The PDK used here is IHP SG13G2 with a modified .lib file: the timing, capacitance and power values were changed, while the .lef, .gds and wire RC files are unchanged. All results below are for the modified .lib, and differ from what the original PDK gives.

## src/rtl/legv8_pkg.sv

```systemverilog
// Shared LEGv8 decode definitions: opcode patterns, ALUOp encoding and condition codes.
// Also holds the instruction format enumeration and the B.cond evaluation helper.
package legv8_pkg;

  // R-type and D-type opcodes, matched on instruction[31:21]
  localparam logic [10:0] OpAdd  = 11'b10001011000;
  localparam logic [10:0] OpSub  = 11'b11001011000;
  localparam logic [10:0] OpAnd  = 11'b10001010000;
  localparam logic [10:0] OpOrr  = 11'b10101010000;
  localparam logic [10:0] OpLsl  = 11'b11010011011;
  localparam logic [10:0] OpLsr  = 11'b11010011010;
  localparam logic [10:0] OpBr   = 11'b11010110000;
  localparam logic [10:0] OpLdur = 11'b11111000010;
  localparam logic [10:0] OpStur = 11'b11111000000;
  localparam logic [10:0] OpHalt = 11'b11111111111;

  // I-type on [31:22], CB on [31:24], B on [31:26]
  localparam logic [9:0] OpAddi  = 10'b1001000100;
  localparam logic [9:0] OpSubi  = 10'b1101000100;
  localparam logic [7:0] OpCbz   = 8'b10110100;
  localparam logic [7:0] OpCbnz  = 8'b10110101;
  localparam logic [7:0] OpBcond = 8'b01010100;
  localparam logic [5:0] OpB     = 6'b000101;
  localparam logic [5:0] OpBl    = 6'b100101;

  localparam logic [31:0] NopInsn  = 32'hD503201F;
  localparam logic [31:0] HaltInsn = 32'hFFE00000;

  typedef enum logic [1:0] {
    AluAdd  = 2'b00,
    AluPass = 2'b01,
    AluFunc = 2'b10
  } aluop_e;

  typedef enum logic [3:0] {
    CondEq, CondNe, CondCs, CondCc, CondMi, CondPl, CondVs, CondVc,
    CondHi, CondLs, CondGe, CondLt, CondGt, CondLe, CondAl, CondNv
  } cond_e;

  typedef enum logic [3:0] {
    FmtIllegal, FmtR, FmtShift, FmtBr, FmtLdur, FmtStur, FmtI,
    FmtCbz, FmtCbnz, FmtBcond, FmtB, FmtBl, FmtNop, FmtHalt
  } fmt_e;

  // nzcv = {N, Z, C, V}
  function automatic logic cond_holds(input cond_e c, input logic [3:0] nzcv);
    logic n, z, cf, v;
    n  = nzcv[3];
    z  = nzcv[2];
    cf = nzcv[1];
    v  = nzcv[0];
    unique case (c)
      CondEq:  cond_holds = z;
      CondNe:  cond_holds = !z;
      CondCs:  cond_holds = cf;
      CondCc:  cond_holds = !cf;
      CondMi:  cond_holds = n;
      CondPl:  cond_holds = !n;
      CondVs:  cond_holds = v;
      CondVc:  cond_holds = !v;
      CondHi:  cond_holds = cf && !z;
      CondLs:  cond_holds = !cf || z;
      CondGe:  cond_holds = (n == v);
      CondLt:  cond_holds = (n != v);
      CondGt:  cond_holds = !z && (n == v);
      CondLe:  cond_holds = z || (n != v);
      default: cond_holds = 1'b1;
    endcase
  endfunction

endpackage

```

## src/rtl/register_file.sv

```systemverilog
// 32x64 LEGv8 register file: two asynchronous read ports, one synchronous write port.
// X31 reads as zero and ignores writes; active-low reset clears every register at once.
module register_file (
  input  logic        clk,
  input  logic        rst_n,
  input  logic [4:0]  raddr1,
  input  logic [4:0]  raddr2,
  output logic [63:0] rdata1,
  output logic [63:0] rdata2,
  input  logic        wen,
  input  logic [4:0]  waddr,
  input  logic [63:0] wdata
);

  logic [63:0] regs_q [32];

  always_ff @(posedge clk or negedge rst_n) begin
    if (!rst_n) begin
      for (int i = 0; i < 32; i++) begin
        regs_q[i] <= 64'd0;
      end
    end else if (wen && (waddr != 5'd31)) begin
      regs_q[waddr] <= wdata;
    end
  end

  // No write-to-read bypass: a read in the write cycle sees the old value.
  assign rdata1 = (raddr1 == 5'd31) ? 64'd0 : regs_q[raddr1];
  assign rdata2 = (raddr2 == 5'd31) ? 64'd0 : regs_q[raddr2];

endmodule

```

## src/rtl/instruction_decode.sv

```systemverilog
// LEGv8 decode stage: format classification, register read, immediate extension,
// control generation and same-cycle branch resolution back to fetch.
module instruction_decode
  import legv8_pkg::*;
(
  input  logic        clk,
  input  logic        rst_n,
  input  logic [31:0] instruction,
  input  logic [63:0] PC,
  input  logic [3:0]  flags,
  input  logic        wb_en,
  input  logic [4:0]  wb_reg,
  input  logic [63:0] wb_data,
  output logic        PCSrc,
  output logic [63:0] BranchAddress,
  output logic [63:0] read_data1,
  output logic [63:0] read_data2,
  output logic [63:0] sign_ext_imm,
  output logic        Reg2Loc,
  output logic        ALUSrc,
  output logic        MemtoReg,
  output logic        RegWrite,
  output logic        MemRead,
  output logic        MemWrite,
  output logic        Branch,
  output logic        Link,
  output logic [1:0]  ALUOp,
  output logic [4:0]  write_reg,
  output logic        halt,
  output logic        illegal
);

  fmt_e        fmt;
  aluop_e      alu_op;
  logic [10:0] op11;
  logic [63:0] pc_plus4;
  logic [63:0] b_target;
  logic [63:0] cb_target;

  assign op11 = instruction[31:21];

  always_comb begin
    fmt = FmtIllegal;
    if (op11 == OpHalt) begin
      fmt = FmtHalt;
    end else if (op11 == OpAdd || op11 == OpSub || op11 == OpAnd || op11 == OpOrr) begin
      fmt = FmtR;
    end else if (op11 == OpLsl || op11 == OpLsr) begin
      fmt = FmtShift;
    end else if (op11 == OpBr) begin
      fmt = FmtBr;
    end else if (op11 == OpLdur) begin
      fmt = FmtLdur;
    end else if (op11 == OpStur) begin
      fmt = FmtStur;
    end else if (instruction[31:22] == OpAddi || instruction[31:22] == OpSubi) begin
      fmt = FmtI;
    end else if (instruction[31:24] == OpCbz) begin
      fmt = FmtCbz;
    end else if (instruction[31:24] == OpCbnz) begin
      fmt = FmtCbnz;
    end else if (instruction[31:24] == OpBcond) begin
      fmt = FmtBcond;
    end else if (instruction[31:26] == OpB) begin
      fmt = FmtB;
    end else if (instruction[31:26] == OpBl) begin
      fmt = FmtBl;
    end else if (instruction == NopInsn) begin
      fmt = FmtNop;
    end
  end

  always_comb begin
    Reg2Loc  = 1'b0;
    ALUSrc   = 1'b0;
    MemtoReg = 1'b0;
    RegWrite = 1'b0;
    MemRead  = 1'b0;
    MemWrite = 1'b0;
    Branch   = 1'b0;
    Link     = 1'b0;
    alu_op   = AluAdd;
    unique case (fmt)
      FmtR, FmtShift: begin
        RegWrite = 1'b1;
        alu_op   = AluFunc;
      end
      FmtI: begin
        RegWrite = 1'b1;
        ALUSrc   = 1'b1;
        alu_op   = AluFunc;
      end
      FmtLdur: begin
        ALUSrc   = 1'b1;
        MemRead  = 1'b1;
        MemtoReg = 1'b1;
        RegWrite = 1'b1;
      end
      FmtStur: begin
        Reg2Loc  = 1'b1;
        ALUSrc   = 1'b1;
        MemWrite = 1'b1;
      end
      FmtCbz, FmtCbnz, FmtBcond: begin
        Reg2Loc = 1'b1;
        Branch  = 1'b1;
        alu_op  = AluPass;
      end
      FmtB, FmtBr: Branch = 1'b1;
      FmtBl: begin
        Branch = 1'b1;
        Link   = 1'b1;
      end
      default: ;
    endcase
  end

  assign ALUOp     = alu_op;
  assign halt      = (fmt == FmtHalt);
  assign illegal   = (fmt == FmtIllegal);
  assign write_reg = (fmt == FmtBl) ? 5'd30 : instruction[4:0];

  register_file u_register_file (
    .clk    (clk),
    .rst_n  (rst_n),
    .raddr1 (instruction[9:5]),
    .raddr2 (Reg2Loc ? instruction[4:0] : instruction[20:16]),
    .rdata1 (read_data1),
    .rdata2 (read_data2),
    .wen    (wb_en),
    .waddr  (wb_reg),
    .wdata  (wb_data)
  );

  always_comb begin
    unique case (fmt)
      FmtI:                   sign_ext_imm = {52'd0, instruction[21:10]};
      FmtLdur, FmtStur:       sign_ext_imm = {{55{instruction[20]}}, instruction[20:12]};
      FmtCbz, FmtCbnz,
      FmtBcond:               sign_ext_imm = {{45{instruction[23]}}, instruction[23:5]};
      FmtB, FmtBl:            sign_ext_imm = {{38{instruction[25]}}, instruction[25:0]};
      FmtShift:               sign_ext_imm = {58'd0, instruction[15:10]};
      default:                sign_ext_imm = 64'd0;
    endcase
  end

  always_comb begin
    unique case (fmt)
      FmtB, FmtBl, FmtBr: PCSrc = 1'b1;
      FmtCbz:             PCSrc = (read_data2 == 64'd0);
      FmtCbnz:            PCSrc = (read_data2 != 64'd0);
      FmtBcond:           PCSrc = cond_holds(cond_e'(instruction[3:0]), flags);
      default:            PCSrc = 1'b0;
    endcase
  end

  assign pc_plus4  = PC + 64'd4;
  assign b_target  = PC + {{36{instruction[25]}}, instruction[25:0], 2'b00};
  assign cb_target = PC + {{43{instruction[23]}}, instruction[23:5], 2'b00};

  // Untaken conditional branches hand fetch the fall-through address.
  always_comb begin
    unique case (fmt)
      FmtB, FmtBl:                BranchAddress = b_target;
      FmtCbz, FmtCbnz, FmtBcond:  BranchAddress = PCSrc ? cb_target : pc_plus4;
      FmtBr:                      BranchAddress = read_data1;
      default:                    BranchAddress = pc_plus4;
    endcase
  end

endmodule

```

## config.mk

```make
export PLATFORM = ihp-sg13g2
export DESIGN_NAME = instruction_decode
export DESIGN_NICKNAME = d
export VERILOG_FILES = /design/src/rtl/legv8_pkg.sv /design/src/rtl/register_file.sv /design/src/rtl/instruction_decode.sv
export SDC_FILE = /design/constraint.sdc
export NUM_CORES = 2
export LEC_CHECK = 0
export ABC_AREA = 1
export BUFFER_PORTS_ARGS = -buffer_cell sg13g2_buf_2
export CAP_MARGIN = 40
export CORE_AREA = 18 18 797 567
export CTS_CLUSTER_DIAMETER = 100
export CTS_CLUSTER_SIZE = 7
export DETAILED_ROUTE_END_ITERATION = 8
export DIE_AREA = 0 0 815 585
export LIB_FILES = /design/modified/sg13g2_stdcell_typ_1p20V_25C.lib
export PLACE_DENSITY = 0.86
export SLEW_MARGIN = 20
export SYNTH_ARGS = -nofsm -noshare
export SYNTH_HDL_FRONTEND = slang
export SYNTH_SLANG_ARGS = --single-unit
```

## constraint.sdc

```tcl
create_clock -name clk -period 5.3 [get_ports clk]
set_input_delay 0.265 -clock clk [delete_from_list [all_inputs] [get_ports clk]]
set_output_delay 0.265 -clock clk [all_outputs]
set_load 0.05 [all_outputs]
```

## ihp-sg13g2_excerpts/config.mk

```make
# Some lines of ihp-sg13g2/config.mk
# A value set with ?= is a default, which the design's own settings replace.
export DONT_USE_CELLS += \
sg13g2_lgcp_1 \
sg13g2_sighold \
sg13g2_slgcp_1 \
sg13g2_dfrbp_2
export MIN_ROUTING_LAYER    ?= Metal2
export MAX_ROUTING_LAYER    ?= Metal5
```

## ihp-sg13g2_excerpts/tech.lef

```lef
# Some lines of ihp-sg13g2/lef/sg13g2_tech.lef
LAYER Metal1
  TYPE ROUTING ;
  DIRECTION HORIZONTAL ;
  PITCH 0.42 ;
  WIDTH 0.16 ;
END Metal1
LAYER Metal2
  TYPE ROUTING ;
  DIRECTION VERTICAL ;
  PITCH 0.48 ;
  WIDTH 0.20 ;
END Metal2
LAYER Metal3
  TYPE ROUTING ;
  DIRECTION HORIZONTAL ;
  PITCH 0.42 ;
  WIDTH 0.20 ;
END Metal3
LAYER Metal4
  TYPE ROUTING ;
  DIRECTION VERTICAL ;
  PITCH 0.48 ;
  WIDTH 0.20 ;
END Metal4
LAYER Metal5
  TYPE ROUTING ;
  DIRECTION HORIZONTAL ;
  PITCH 0.42 ;
  WIDTH 0.20 ;
END Metal5
# Some lines of ihp-sg13g2/lef/sg13g2_stdcell.lef
SITE CoreSite
  CLASS CORE ;
  SIZE 0.48 BY 3.78 ;
END CoreSite
```

## ihp-sg13g2_excerpts/setRC.tcl

```tcl
# Some lines of ihp-sg13g2/setRC.tcl
# Resistance in kohm and capacitance in pF, per um of wire. Final timing uses extracted values instead.
set_layer_rc -layer Metal2 -resistance 2.53519E-03 -capacitance 1.69121E-04
set_layer_rc -layer Metal3 -resistance 1.54329E-03 -capacitance 1.82832E-04
set_layer_rc -layer Metal4 -resistance 6.31424E-04 -capacitance 1.66454E-04
set_layer_rc -layer Metal5 -resistance 6.84051E-04 -capacitance 8.57431E-05
set_wire_rc -signal -resistance 2.07259E-03 -capacitance 1.73072E-04
set_wire_rc -clock -resistance 2.48603E-03 -capacitance 1.44812E-04
```

## ihp-sg13g2_excerpts/modified/cells.lib

```liberty
/* modified .lib: these are not the original PDK's values */
/* An excerpt, not the whole library; the values are the modified ones that the flow read. Cells:
   for some kinds of gate, the type with the most total area after synthesis. It also covers part of
   the worst setup path after layout. Delay tables are given for some arcs of that path, cut to the
   rows and columns near its slews and loads. Of an arc's conditions, only those that set its delay
   on the path are kept. The other tables are samples, cut to their first index points. Other cells,
   attributes and tables are omitted. */
/* /design/modified/sg13g2_stdcell_typ_1p20V_25C.lib (modified) */
library (sg13g2_stdcell_typ_1p20V_25C) {
  delay_model : table_lookup;
  capacitive_load_unit (1,pf);
  leakage_power_unit : "1pW";
  time_unit : "1ns";
  voltage_unit : "1V";
  nom_voltage : 1.2;
  power_lut_template (POWER_7x7ds1) {
    variable_1 : input_transition_time;
    variable_2 : total_output_net_capacitance;
  }
  lu_table_template (TIMING_DELAY_7x7ds1) {
    variable_1 : input_net_transition;
    variable_2 : total_output_net_capacitance;
  }
  power_lut_template (passive_POWER_7x1ds1) {
    variable_1 : input_transition_time;
  }
  cell (sg13g2_a21oi_1) {
    area : 9.072;
    cell_leakage_power : 153.399;
    pin (Y) {
      direction : "output";
      function : "!((A1*A2)+B1)";
      max_capacitance : 0.3;
      timing () {
        related_pin : "A1";
        timing_sense : negative_unate;
        timing_type : combinational;
        cell_rise (TIMING_DELAY_7x7ds1) {
          index_1 ("0.0186, 0.0966, 0.174");
          index_2 ("0.001, 0.0234");
          values ( \
            "0.0713035, 0.271629", \
            "0.110425, 0.320966", \
            "0.13184, 0.362447" \
          );
        }
      }
    }
    pin (A1) {
      direction : "input";
      capacitance : 0.00198919;
    }
    pin (A2) {
      direction : "input";
      capacitance : 0.00201266;
    }
    pin (B1) {
      direction : "input";
      capacitance : 0.00189967;
    }
  }
  cell (sg13g2_and2_1) {
    area : 9.072;
    cell_leakage_power : 206.415;
    pin (X) {
      direction : "output";
      function : "(A*B)";
      max_capacitance : 0.3;
      timing () {
        related_pin : "A";
        timing_sense : positive_unate;
        timing_type : combinational;
        cell_rise (TIMING_DELAY_7x7ds1) {
          index_1 ("0.0186, 0.0966");
          index_2 ("0.001, 0.0234, 0.039");
          values ( \
            "0.0974573, 0.198571, 0.262814", \
            "0.144776, 0.24732, 0.311452" \
          );
        }
      }
    }
    pin (A) {
      direction : "input";
      capacitance : 0.00183064;
    }
    pin (B) {
      direction : "input";
      capacitance : 0.00182601;
    }
  }
  cell (sg13g2_buf_1) {
    area : 7.2576;
    cell_leakage_power : 116.936;
    pin (X) {
      direction : "output";
      function : "A";
      max_capacitance : 0.3;
      timing () {
        related_pin : "A";
        timing_sense : positive_unate;
        timing_type : combinational;
        cell_fall (TIMING_DELAY_7x7ds1) {
          index_1 ("0.0186, 0.0966, 0.174");
          index_2 ("0.001, 0.0234");
          values ( \
            "0.0716697, 0.146732", \
            "0.116255, 0.193305", \
            "0.143373, 0.222311" \
          );
        }
      }
    }
    pin (A) {
      direction : "input";
      capacitance : 0.00156174;
    }
  }
  cell (sg13g2_dfrbpq_1) {
    area : 48.9888;
    cell_leakage_power : 464.57;
    pin (Q) {
      direction : "output";
      function : "IQ";
      max_capacitance : 0.3;
      timing () {
        related_pin : "CLK";
        timing_sense : non_unate;
        timing_type : rising_edge;
        cell_rise (TIMING_DELAY_7x7ds1) {
          index_1 ("0.0186, 0.0966");
          index_2 ("0.001, 0.0234");
          values ( \
            "0.221963, 0.31461", \
            "0.275314, 0.368777" \
          );
        }
      }
    }
    pin (CLK) {
      direction : "input";
      capacitance : 0.00229883;
      internal_power () {
        rise_power (passive_POWER_7x1ds1) {
          index_1 ("0.0186, 0.0966, 0.174");
          values ( \
            "0.00994212, 0.00959445, 0.00961821" \
          );
        }
      }
    }
    pin (D) {
      direction : "input";
      capacitance : 0.00117828;
    }
    pin (RESET_B) {
      direction : "input";
      capacitance : 0.00422193;
    }
    ff (IQ,IQN) {
      clear : "RESET_B'";
      clocked_on : "CLK";
      next_state : "D";
    }
  }
  cell (sg13g2_inv_1) {
    area : 5.4432;
    cell_leakage_power : 69.9336;
    pin (Y) {
      direction : "output";
      function : "!(A)";
      max_capacitance : 0.3;
    }
    pin (A) {
      direction : "input";
      capacitance : 0.00217926;
    }
  }
  cell (sg13g2_inv_8) {
    area : 18.144;
    pin (Y) {
      direction : "output";
      function : "!(A)";
      max_capacitance : 2.4;
      timing () {
        related_pin : "A";
        timing_sense : negative_unate;
        timing_type : combinational;
        cell_fall (TIMING_DELAY_7x7ds1) {
          index_1 ("0.0186, 0.0966");
          index_2 ("0.001, 0.1872");
          values ( \
            "0.0203995, 0.0925624", \
            "0.0397885, 0.150894" \
          );
        }
      }
    }
    pin (A) {
      direction : "input";
      capacitance : 0.0170625;
    }
  }
  cell (sg13g2_mux2_1) {
    area : 18.144;
    cell_leakage_power : 285.753;
    pin (X) {
      direction : "output";
      function : "(!S*A0)+(S*A1)";
      max_capacitance : 0.3;
      timing () {
        related_pin : "A0";
        timing_sense : positive_unate;
        timing_type : combinational;
        cell_rise (TIMING_DELAY_7x7ds1) {
          index_1 ("0.0186, 0.0966, 0.174");
          index_2 ("0.001, 0.0234");
          values ( \
            "0.0800954, 0.151691", \
            "0.1161, 0.188033", \
            "0.1406, 0.213439" \
          );
        }
      }
    }
    pin (A0) {
      direction : "input";
      capacitance : 0.00211322;
    }
    pin (A1) {
      direction : "input";
      capacitance : 0.0021923;
    }
    pin (S) {
      direction : "input";
      capacitance : 0.00383824;
    }
  }
  cell (sg13g2_nand2_1) {
    area : 7.2576;
    cell_leakage_power : 89.3702;
    pin (Y) {
      direction : "output";
      function : "!(A*B)";
      max_capacitance : 0.3;
      internal_power () {
        related_pin : "B";
        rise_power (POWER_7x7ds1) {
          index_1 ("0.0186, 0.0966, 0.174");
          index_2 ("0.001, 0.0234, 0.039");
          values ( \
            "0.00232096, 0.00249651, 0.00246714", \
            "0.00213945, 0.00233454, 0.00234072", \
            "0.00227787, 0.00226116, 0.00230532" \
          );
        }
      }
    }
    pin (A) {
      direction : "input";
      capacitance : 0.00210673;
    }
    pin (B) {
      direction : "input";
      capacitance : 0.00217403;
    }
  }
  cell (sg13g2_nand3_1) {
    area : 9.072;
    pin (Y) {
      direction : "output";
      function : "!(A*B*C)";
      max_capacitance : 0.3;
      timing () {
        related_pin : "B";
        timing_sense : negative_unate;
        timing_type : combinational;
        cell_rise (TIMING_DELAY_7x7ds1) {
          index_1 ("0.0966, 0.174");
          index_2 ("0.001, 0.0234, 0.039");
          values ( \
            "0.0678859, 0.162343, 0.215295", \
            "0.0858351, 0.203972, 0.262472" \
          );
        }
      }
    }
    pin (A) {
      direction : "input";
      capacitance : 0.00210223;
    }
    pin (B) {
      direction : "input";
      capacitance : 0.00219693;
    }
    pin (C) {
      direction : "input";
      capacitance : 0.00217479;
    }
  }
  cell (sg13g2_nand4_1) {
    area : 10.8864;
    pin (Y) {
      direction : "output";
      function : "!(A*B*C*D)";
      max_capacitance : 0.3;
      timing () {
        related_pin : "B";
        timing_sense : negative_unate;
        timing_type : combinational;
        cell_fall (TIMING_DELAY_7x7ds1) {
          index_1 ("0.174, 0.3294, 0.6408");
          index_2 ("0.001, 0.0234");
          values ( \
            "0.137488, 0.370798", \
            "0.16918, 0.436525", \
            "0.213785, 0.545604" \
          );
        }
      }
    }
    pin (A) {
      direction : "input";
      capacitance : 0.00209585;
    }
    pin (B) {
      direction : "input";
      capacitance : 0.00219755;
    }
    pin (C) {
      direction : "input";
      capacitance : 0.00221122;
    }
    pin (D) {
      direction : "input";
      capacitance : 0.00218952;
    }
  }
  cell (sg13g2_nor2_1) {
    area : 7.2576;
    cell_leakage_power : 119.41;
    pin (Y) {
      direction : "output";
      function : "!(A+B)";
      max_capacitance : 0.3;
    }
    pin (A) {
      direction : "input";
      capacitance : 0.00264539;
    }
    pin (B) {
      direction : "input";
      capacitance : 0.00253958;
    }
  }
  cell (sg13g2_nor2_2) {
    area : 10.8864;
    pin (Y) {
      direction : "output";
      function : "!(A+B)";
      max_capacitance : 0.3;
      timing () {
        related_pin : "A";
        timing_sense : negative_unate;
        timing_type : combinational;
        cell_rise (TIMING_DELAY_7x7ds1) {
          index_1 ("0.0186, 0.0966");
          index_2 ("0.001, 0.0234, 0.039");
          values ( \
            "0.0433341, 0.116823, 0.166716", \
            "0.0690009, 0.150588, 0.201356" \
          );
        }
      }
      timing () {
        related_pin : "B";
        timing_sense : negative_unate;
        timing_type : combinational;
        cell_rise (TIMING_DELAY_7x7ds1) {
          index_1 ("0.0186, 0.0966, 0.174, 0.3294, 0.6408");
          index_2 ("0.001, 0.0234, 0.039, 0.0648, 0.108, 0.18");
          values ( \
            "0.034167, 0.109249, 0.159473, 0.241737, 0.379042, 0.607726", \
            "0.0567434, 0.146566, 0.197918, 0.280759, 0.418453, 0.647545", \
            "0.0683606, 0.177774, 0.233668, 0.31879, 0.456902, 0.685857", \
            "0.0844716, 0.225497, 0.293356, 0.389698, 0.535065, 0.766301", \
            "0.105624, 0.293172, 0.381616, 0.502543, 0.67341, 0.923061" \
          );
        }
      }
    }
    pin (A) {
      direction : "input";
      capacitance : 0.00504889;
    }
    pin (B) {
      direction : "input";
      capacitance : 0.00487576;
    }
  }
  cell (sg13g2_o21ai_1) {
    area : 9.072;
    cell_leakage_power : 163.366;
    pin (Y) {
      direction : "output";
      function : "!((A1+A2)*B1)";
      max_capacitance : 0.3;
      timing () {
        related_pin : "B1";
        timing_sense : negative_unate;
        timing_type : combinational;
        when : "(!A1 * A2)";
        cell_rise (TIMING_DELAY_7x7ds1) {
          index_1 ("0.0186, 0.0966, 0.174");
          index_2 ("0.001, 0.0234, 0.039");
          values ( \
            "0.0332884, 0.131906, 0.198312", \
            "0.0634898, 0.187015, 0.254865", \
            "0.0793906, 0.232982, 0.306389" \
          );
        }
      }
      internal_power () {
        related_pin : "B1";
        rise_power (POWER_7x7ds1) {
          index_1 ("0.0186, 0.0966");
          index_2 ("0.001, 0.0234");
          values ( \
            "0.00144996, 0.00188966", \
            "0.00131865, 0.00168758" \
          );
        }
      }
    }
    pin (A1) {
      direction : "input";
      capacitance : 0.00300068;
    }
    pin (A2) {
      direction : "input";
      capacitance : 0.00297313;
    }
    pin (B1) {
      direction : "input";
      capacitance : 0.00285657;
    }
  }
  cell (sg13g2_or2_1) {
    area : 9.072;
    cell_leakage_power : 125.236;
    pin (X) {
      direction : "output";
      function : "(A+B)";
      max_capacitance : 0.3;
      timing () {
        related_pin : "A";
        timing_sense : positive_unate;
        timing_type : combinational;
        cell_rise (TIMING_DELAY_7x7ds1) {
          index_1 ("0.0186, 0.0966, 0.174");
          index_2 ("0.001, 0.0234");
          values ( \
            "0.0631307, 0.137022", \
            "0.104754, 0.179231", \
            "0.131597, 0.207048" \
          );
        }
      }
    }
    pin (A) {
      direction : "input";
      capacitance : 0.00180219;
    }
    pin (B) {
      direction : "input";
      capacitance : 0.0016769;
    }
  }
  cell (sg13g2_xor2_1) {
    area : 14.5152;
    cell_leakage_power : 245.807;
    pin (X) {
      direction : "output";
      function : "(A^B)";
      max_capacitance : 0.3;
      timing () {
        related_pin : "A";
        timing_sense : non_unate;
        timing_type : combinational;
        cell_rise (TIMING_DELAY_7x7ds1) {
          index_1 ("0.0186, 0.0966, 0.174");
          index_2 ("0.001, 0.0234");
          values ( \
            "0.101596, 0.329854", \
            "0.151098, 0.387117", \
            "0.18139, 0.43532" \
          );
        }
      }
    }
    pin (A) {
      direction : "input";
      capacitance : 0.00390678;
    }
    pin (B) {
      direction : "input";
      capacitance : 0.00349221;
    }
  }
}
```

The following results are with the modified .lib, not the original.
## After elaboration in Yosys (flattened, before gate mapping)

Index checks and enable logic that the tools add are counted.

- Add/subtract/negate cells: 3
- $lt $le $gt $ge: 4
- Equality and inequality tests: 48
- Mux-type cells: 39
- Bitwise logic cells: 3
- Reduce and logical (&&, ||, !) cells: 28

Operators with widths:

| cell | number |
|---|---|
| 2048-bit bitwise mux | 1 |
| 64-bit binary-select mux with 5-bit select | 2 |
| 64-bit 2-to-1 mux | 8 |
| 64-bit demux with 5-bit select | 1 |
| 64-bit one-hot mux with 5 select lines | 1 |
| 64-bit one-hot mux with 3 select lines | 1 |
| 64-bit adder | 2 |
| 11-bit equality test, second input constant | 10 |
| 64-bit by 3-bit adder with 64-bit output, second input constant | 1 |
| 64-bit zero test | 1 |
| 64-bit nonzero test | 1 |
| 4-bit 2-to-1 mux | 13 |
| 4-bit equality test, second input constant | 11 |
| 32-bit equality test, second input constant | 1 |
| 4-bit by 3-bit equality test with 1-bit output, second input constant | 8 |
| 10-bit equality test, second input constant | 2 |
| 6-bit greater-or-equal comparator, second input constant | 3 |
| 5-bit inverter with 6-bit output | 3 |
| 4-bit by 2-bit equality test with 1-bit output, second input constant | 4 |
| 8-bit equality test, second input constant | 2 |
| 1-bit one-hot mux with 14 select lines | 1 |
| 3-bit OR reduction | 4 |
| 5-bit equality test, second input constant | 2 |
| 5-bit 2-to-1 mux | 2 |
| 18 further kinds | 40 |

- Register bits: 2,048
- Bits of input ports: 172
- Output and inout port bits: 274
- Logic and storage cells: 157

## Logic depth before layout (Yosys ltp)

- Word-level depth: 27
- Mapped depth: 44
- Depth with buffers taken out: 43

## Modules after synthesis

From an unflattened synthesis, not the netlist that was laid out.

- Cells, all modules: 20,144
- Area, all modules: 257,496.8 µm²

Modules (own cells, without submodules):

| module | times used | cells an instance | area each (µm²) | sequential area each (µm²) |
|---|---|---|---|---|
| register_file | 1 | 17,906 | 238,951.0 | 97,193.8 |
| instruction_decode | 1 | 2,238 | 18,545.7 | 0.0 |

## Worst setup path before layout

Ideal clock, no wire load.

- Path type: input-to-output
- Start point: input instruction[30]
- End point: output BranchAddress[49]
- Arrival time: 4.750 ns
- Data required time: 5.035 ns
- Setup slack: 0.285 ns
- Stages on the path: 36
- Buffers on the path: 13
- Cells stage by stage: buf_4 > nand2_1 > inv_1 > nand2_1 > inv_1 > nand3_1 > buf_4 > nor2_1 > nor2_1 > buf_8 > inv_8 > nand2_1 > nand2_2 > buf_8 > inv_4 > buf_8 > buf_8 > buf_8 > buf_8 > buf_8 > o21ai_1 > a21oi_1 > nor3_1 > a21oi_1 > nor4_1 > nand4_1 > nor2_1 > nand4_1 > nand3_1 > buf_8 > inv_4 > buf_16 > buf_16 > buf_8 > nand2_1 > nand4_1

- Longest elaborated chain between the ends: 27
- Elaborated cells on any way between the ends: 60
- Those cells by class: 26 x eq/ne; 22 x mux; 1 x bitwise; 11 x reduce/logical

RTL lines:

| element | line | text |
|---|---|---|
| from (decl) | instruction_decode.sv:8 | `input logic [31:0] instruction,` |
| 32-bit equality test | instruction_decode.sv:68 | `end else if (instruction == NopInsn) begin` |
| 4-bit 2-to-1 mux | instruction_decode.sv:68 |  |
| 4-bit 2-to-1 mux | instruction_decode.sv:66 | `end else if (instruction[31:26] == OpBl) begin` |
| 4-bit 2-to-1 mux | instruction_decode.sv:64 | `end else if (instruction[31:26] == OpB) begin` |
| 4-bit 2-to-1 mux | instruction_decode.sv:62 | `end else if (instruction[31:24] == OpBcond) begin` |
| 4-bit 2-to-1 mux | instruction_decode.sv:60 | `end else if (instruction[31:24] == OpCbnz) begin` |
| 4-bit 2-to-1 mux | instruction_decode.sv:58 | `end else if (instruction[31:24] == OpCbz) begin` |
| 4-bit 2-to-1 mux | instruction_decode.sv:56 | `end else if (instruction[31:22] == OpAddi \|\| instruction[31:22] == OpSubi) begin` |
| [9 not listed] | -- |  |
| net Reg2Loc | instruction_decode.sv:19 | `output logic Reg2Loc,` |
| [2 not listed] | -- |  |
| 64-bit binary-select mux with 5-bit select | register_file.sv:29 | `assign rdata2 = (raddr2 == 5'd31) ? 64'd0 : regs_q[raddr2];` |
| 64-bit 2-to-1 mux (not written as such) (2 in series) | register_file.sv:29 |  |
| 64-bit 2-to-1 mux (*) | register_file.sv:29 |  |
| net read_data2[46] | instruction_decode.sv:17 | `output logic [63:0] read_data2,` |
| 64-bit nonzero test or 64-bit zero test (tied branches) | instruction_decode.sv:151, instruction_decode.sv:150 |  |
| 1-bit one-hot mux with 4 select lines (*) | instruction_decode.sv:148 | `unique case (fmt)` |
| 64-bit 2-to-1 mux (*) | instruction_decode.sv:165 | `FmtCbz, FmtCbnz, FmtBcond: BranchAddress = PCSrc ? cb_target : pc_plus4;` |
| 64-bit one-hot mux with 3 select lines (*) | instruction_decode.sv:163 | `unique case (fmt)` |
| to (decl) | instruction_decode.sv:15 | `output logic [63:0] BranchAddress,` |

The timed path passes the listed nets; every way through them passes the cells marked *. The select of a mux whose other input is x is not followed.

## Final worst setup path

- Start point: input instruction[24]
- End point: output BranchAddress[20]

- Longest elaborated chain between the ends: 27
- Elaborated cells on any way between the ends: 58
- Those cells by class: 24 x eq/ne; 22 x mux; 1 x bitwise; 11 x reduce/logical

RTL lines:

| element | line |
|---|---|
| 32-bit equality test | instruction_decode.sv:68 |
| 4-bit 2-to-1 mux | instruction_decode.sv:68 |
| 4-bit 2-to-1 mux | instruction_decode.sv:66 |
| 4-bit 2-to-1 mux | instruction_decode.sv:64 |
| 4-bit 2-to-1 mux | instruction_decode.sv:62 |
| 4-bit 2-to-1 mux | instruction_decode.sv:60 |
| 4-bit 2-to-1 mux | instruction_decode.sv:58 |
| 4-bit 2-to-1 mux | instruction_decode.sv:56 |
| [10 not listed] | -- |
| 5-bit inverter with 6-bit output (not written as such) | register_file.sv:29 |
| 64-bit binary-select mux with 5-bit select | register_file.sv:29 |
| 64-bit 2-to-1 mux (not written as such) (2 in series) | register_file.sv:29 |
| 64-bit 2-to-1 mux | register_file.sv:29 |
| 64-bit nonzero test or 64-bit zero test (tied branches) | instruction_decode.sv:151, instruction_decode.sv:150 |
| 1-bit one-hot mux with 4 select lines | instruction_decode.sv:148 |
| 64-bit 2-to-1 mux | instruction_decode.sv:165 |
| 64-bit one-hot mux with 3 select lines (*) | instruction_decode.sv:163 |

Every way passes the cells marked *; elsewhere a longest branch is shown, timed or not. The select of a mux whose other input is x is not followed.

## Cells and area after synthesis, for the excerpt's cell types

Instances and area:

| cell type | number | area of all instances (µm²) |
|---|---|---|
| dfrbpq_1 | 1,984 | 97,193.8 |
| o21ai_1 | 3,648 | 33,094.7 |
| nand2_1 | 2,858 | 20,742.2 |
| buf_1 | 2,639 | 19,152.8 |
| a21oi_1 | 1,623 | 14,723.9 |
| inv_1 | 1,132 | 6,161.7 |
| nand3_1 | 596 | 5,406.9 |
| nor2_1 | 573 | 4,158.6 |
| nand4_1 | 156 | 1,698.3 |
| xor2_1 | 84 | 1,219.3 |
| mux2_1 | 23 | 417.3 |
| and2_1 | 39 | 353.8 |
| nor2_2 | 27 | 293.9 |
| or2_1 | 12 | 108.9 |
| inv_8 | 1 | 18.1 |
| other types (24) | 2,169 | 28,167.9 |
| total | 17,564 | 232,912.0 |

## Slew, load and delay along the final worst setup path

With extracted wires. A load is pins plus wire; the timer also models wire resistance, so a delay can differ from the table's value at that load.

- Path type: input-to-output
- Input arrival: 0.2650 ns

Arcs:

| cell type | pins | edges | wire delay to the input (ns) | slew at the input (ns) | fanout | load capacitance (pF) | arc delay (ns) |
|---|---|---|---|---|---|---|---|
| buf_4 | A to X | fall to fall | 0.0000 | 0.0001 | 3 | 0.0338 | 0.1032 |
| inv_4 | A to Y | fall to rise | 0.0008 | 0.0526 | 2 | 0.0185 | 0.0486 |
| nand2_2 | B to Y | rise to fall | 0.0005 | 0.0398 | 2 | 0.0166 | 0.0893 |
| nor2_2 | A to Y | fall to rise | 0.0004 | 0.0743 | 1 | 0.0145 | 0.1094 |
| nand3_1 | B to Y | rise to fall | 0.0003 | 0.0928 | 2 | 0.0221 | 0.2530 |
| nor2_2 | B to Y | fall to rise | 0.0006 | 0.2564 | 2 | 0.0179 | 0.1720 |
| nor2_2 | A to Y | rise to fall | 0.0003 | 0.1446 | 3 | 0.0385 | 0.1460 |
| buf_8 | A to X | fall to fall | 0.0015 | 0.1017 | 3 | 0.0131 | 0.1444 |
| nand2_1 | A to Y | fall to rise | 0.0001 | 0.0319 | 1 | 0.0048 | 0.0450 |
| nand2_2 | B to Y | rise to fall | 0.0000 | 0.0569 | 1 | 0.0125 | 0.0855 |
| buf_8 | A to X | fall to fall | 0.0002 | 0.0625 | 5 | 0.0443 | 0.1346 |
| buf_1 | A to X | fall to fall | 0.0014 | 0.0438 | 1 | 0.0121 | 0.1236 |
| [12 not listed] | -- | -- | -- | -- | -- | -- | -- |
| nor3_2 | C to Y | fall to rise | 0.0008 | 0.0962 | 2 | 0.0233 | 0.1903 |
| nand4_1 | B to Y | rise to fall | 0.0007 | 0.1993 | 1 | 0.0034 | 0.1688 |
| nand3_1 | B to Y | fall to rise | 0.0000 | 0.1144 | 1 | 0.0107 | 0.1152 |
| buf_8 | A to X | rise to rise | 0.0002 | 0.0946 | 2 | 0.0507 | 0.1519 |
| inv_8 | A to Y | rise to fall | 0.0029 | 0.0546 | 4 | 0.0338 | 0.0448 |
| nor2_2 | B to Y | fall to rise | 0.0008 | 0.0310 | 6 | 0.0717 | 0.2685 |
| inv_4 | A to Y | rise to fall | 0.0012 | 0.3362 | 5 | 0.0366 | 0.1396 |
| buf_1 | A to X | fall to fall | 0.0007 | 0.1078 | 1 | 0.0139 | 0.1645 |
| nor2_2 | B to Y | fall to rise | 0.0003 | 0.0721 | 1 | 0.0074 | 0.0740 |
| nor2b_1 | A to Y | rise to fall | 0.0001 | 0.0646 | 1 | 0.0042 | 0.0483 |
| o21ai_1 | B1 to Y | fall to rise | 0.0000 | 0.0362 | 1 | 0.0192 | 0.1247 |
| buf_8 | A to X | rise to rise | 0.0006 | 0.2899 | 1 | 0.0524 | 0.2265 |

- Arrival time: 6.1235 ns
- Data required time: 5.0350 ns
- Setup slack: -1.0885 ns

The following results are with the modified .lib, not the original.
==> out/metrics.yaml <==
outcome:
  status: "finished, violations left"
  failed_checks: "fanout limit, setup timing"
placement:
  gp_congestion: 0.6324
  dpl_worst_slack_ns: -1.340
  hpwl_um: 550700
  port-buffer-count: 445
  postPlaceCellArea_mm2: 0.2306
global_route:
  grt-ovfl-total: 0
  grt_pass1_wl_um: 1042000
  gr-usage-all-layers_pct: 18.71
  grt_pass1_vias: 128400
  grt_max_degree: 9
  antenna_found_initial: 4
layout:
  fin_area_mm2: 0.2533
  reg_top3: "u_register_file.regs_q: 1984 flops"
  finalNetCount: 18540
  regMostFlops: "u_register_file.regs_q"
  drive_above_1_share_pct: 8.664
  largest_register_ffs: 1984
  area_growth_pct: 8.743
pwr:
  power_density_mw_per_mm2: 172.1
  pwr-share-comb_pct: 14.3
  p_seq_share_pct: 52.2
  p_switching_uw: 9802
  p_clk_share_pct: 33.5
  internal-power_uw: 33780
  irDropWorstVdd_uv: 5633
  p_sw_share_pct: 22.48
  leakage_uw: 17.09
clocking:
  path_clk_slew_ns: 0.03
  cts_made_buffers: 357
  cts_sinks: 1984
  clockBufferDepth: 4
  cts_tree: "done"
  cts_max_level: 6
  clk_latency_ns: 0.57
  cts_root_buf: "buf_16"
detailed_routing:
  first_pass_iters: 6
  finalWirelength_um: 738000
  wl_metal3_um: 333900
  first_iter_violations: 18210
  routed_via_density: 7.710
  metal2_length_um: 264600
  wl_per_cell_um: 40.10
  vias: 141900
  drt.antenna.violating_nets: 0
  drcViolationCount: 0
  wl_metal4_um: 116400
setup_path:
  path_max_fanout: 6
  arrival_ns: 6.12
  cp.required_ns: 5.04
  max_stage_delay_ns: 0.64
  cp_common_cell: "nor2_2"
  reg2reg_depth: 2
  path_delay_family: "simple AND/OR/NAND/NOR gates"
  r2r_end: "u_register_file.regs_q[1685]$_DFFE_PN0P_"
  rrSetupSlack_ns: 4.41
  endpoint_kind: "output port"
  r2r-start: "u_register_file.regs_q[1685]$_DFFE_PN0P_"
  setup.worst_path.class: "in2out"
  cp_num_buf_inv: 13
  slowest_stage: "nand4_1"
  startpoint_type: "input port"
yosys:
  syn_nets: 17740
  synth_ff_type: "dfrbpq_1"
  syn_avg_cell_area_um2: 13.26
  netlist.area_leader.share_pct: 41.73
  ys_types: 39
  synth.top_cells.by_area: "dfrbpq_1, o21ai_1, nand2_1"
  ys_seq_area_share_pct: 41.73
  syn_inst: 17560
  yosysWarnings: 1
  synthesis.area_mm2: 0.2329
  synth_seq_cells: 1984
  synth.most_common_cell: "o21ai_1"
  yosys.area.top_type: "dfrbpq_1"
  synth_top_cells_by_count: "o21ai_1, nand2_1, buf_1, dfrbpq_1, a21oi_1"
floorplanning:
  die-area_mm2: 0.4768
  rows: 145
  start_util_pct: 54.59
  core_mm2: 0.4267
  tap_cells: 0
  io_pins: 446
  fp.dieW_um: 815
  die_h_um: 585
hold_path:
  worstHoldPathType: "in2reg"
  hold_end: "u_register_file.regs_q[1621]$_DFFE_PN0P_"
  holdPathStages: 3
  min_from: "wb_data[21]"
run:
  max_cap_viol_count: 0
sta:
  rsz0062_at_grt: "yes"
  fin_crit_ns: 6.389
  period_share_pct: 120.5
  maxSlewViolCount: 0
  max_freq_mhz: 156.5
  max_slew_margin_pct: 51.75
  setup_ws_ns: -1.089
  worstMarginPinSlew_ns: 1.210
  setup_violations: 63
  hold_viol: 0
  drv_fanout: 1
  skew_ns: 0
layer usage:
| layer | vias to the layer above | GRT usage (%) | part of all wire (%) |
|---|---|---|---|
| Metal5 | - | 1.305 | 3.1 |
| Metal4 | 1698 | 4.415 | 16 |
| Metal3 | 14890 | 31.64 | 45 |
| Metal2 | 64640 | 38.25 | 36 |
| Metal1 | 60660 | - | - |
cell families after synthesis:
kind of cell              share of synthesized area (%)
and+or+nand+nor                                   17.26
buffers and inverters                             15.21
xor gates and xnor gates                         0.9348
DFF                                               41.73
AOI/OAI and AO/OA                                 24.68
muxes                                            0.1792
stage by stage:
| step | instances | hold WS (ns) | TNS (ns) | total power (uW) | utilization (%) |
|---|---|---|---|---|---|
| final | 18400 | 0.1401 | -60.69 | 43600 | 59.36 |
| after global routing | 18400 | 0.007780 | -60.60 | 44460 | 59.36 |
| after CTS | 18380 | 0.003143 | -14.01 | 42800 | 59.13 |
| after global placement | 17880 | 0.3796 | -77.15 | 28060 | 54.02 |
| after detailed placement | 17880 | 0.3846 | -71.96 | 28360 | 54.03 |
| after floorplan | 17560 | 0.3660 | 0 | 26730 | - |
what timing repair did:
item | 4_1_cts | 5_1_grt
hold buffers | 44 | 2
hold endpoints to repair | 139 | 5
setup endpoints to repair | 63 | 132
gates resized for setup | 426 | 101
setup buffers | 62 | 36
pin swaps | 57 | 37
worst register-to-register path: cells and delay by family (launching register included):
family	cells	stage delay [ns]
flops	1	0.34
simple gates	1	0.21
compound gates	1	0.12
how the worst max path moves through the flow:
stage / from / to / slack [ns] / depth (start not counted)
2_1_floorplan: instruction[30] / BranchAddress[49] / 0.29 / 36
3_3_place_gp: instruction[31] / BranchAddress[34] / -1.42 / 35
3_5_place_dp: instruction[30] / BranchAddress[26] / -1.34 / 34
4_1_cts: instruction[26] / BranchAddress[33] / -0.33 / 36
5_1_grt: instruction[24] / BranchAddress[2] / -1.10 / 34
6_report: instruction[24] / BranchAddress[20] / -1.09 / 36
cells in the final DEF (no fill, tap or decap), types with 121 or more instances in the layout:
cell,n
nand2_1,2836
nor3_1,136
o21ai_1,3648
buf_8,128
nand2_2,121
buf_1,2602
inv_1,1129
buf_16,415
nor2_1,560
nand3_1,596
a22oi_1,546
buf_2,724
a21oi_1,1610
a21o_1,180
nand2b_1,251
nand4_1,156
dfrbpq_1,1984
final cells by class:
type	instances	area, um2
diodes	3	16.33
clock inverters	1	10.89
fillers	20890	173400
flip-flops and latches	1984	97190
repair buffers	3573	30960
inverters	1180	6628
multi-input cells	11270	100700
clock buffers	393	17830
power groups by stage:
stage	registers [uW]	logic, uW	clock network (uW)
finish	22800	6240	14600
global route	22900	6700	14900
CTS	22600	5880	14300
detailed placement	22800	5610	0
global placement	22700	5350	0
floorplan	21900	4840	0
Power figures use the tool's default switching activity.
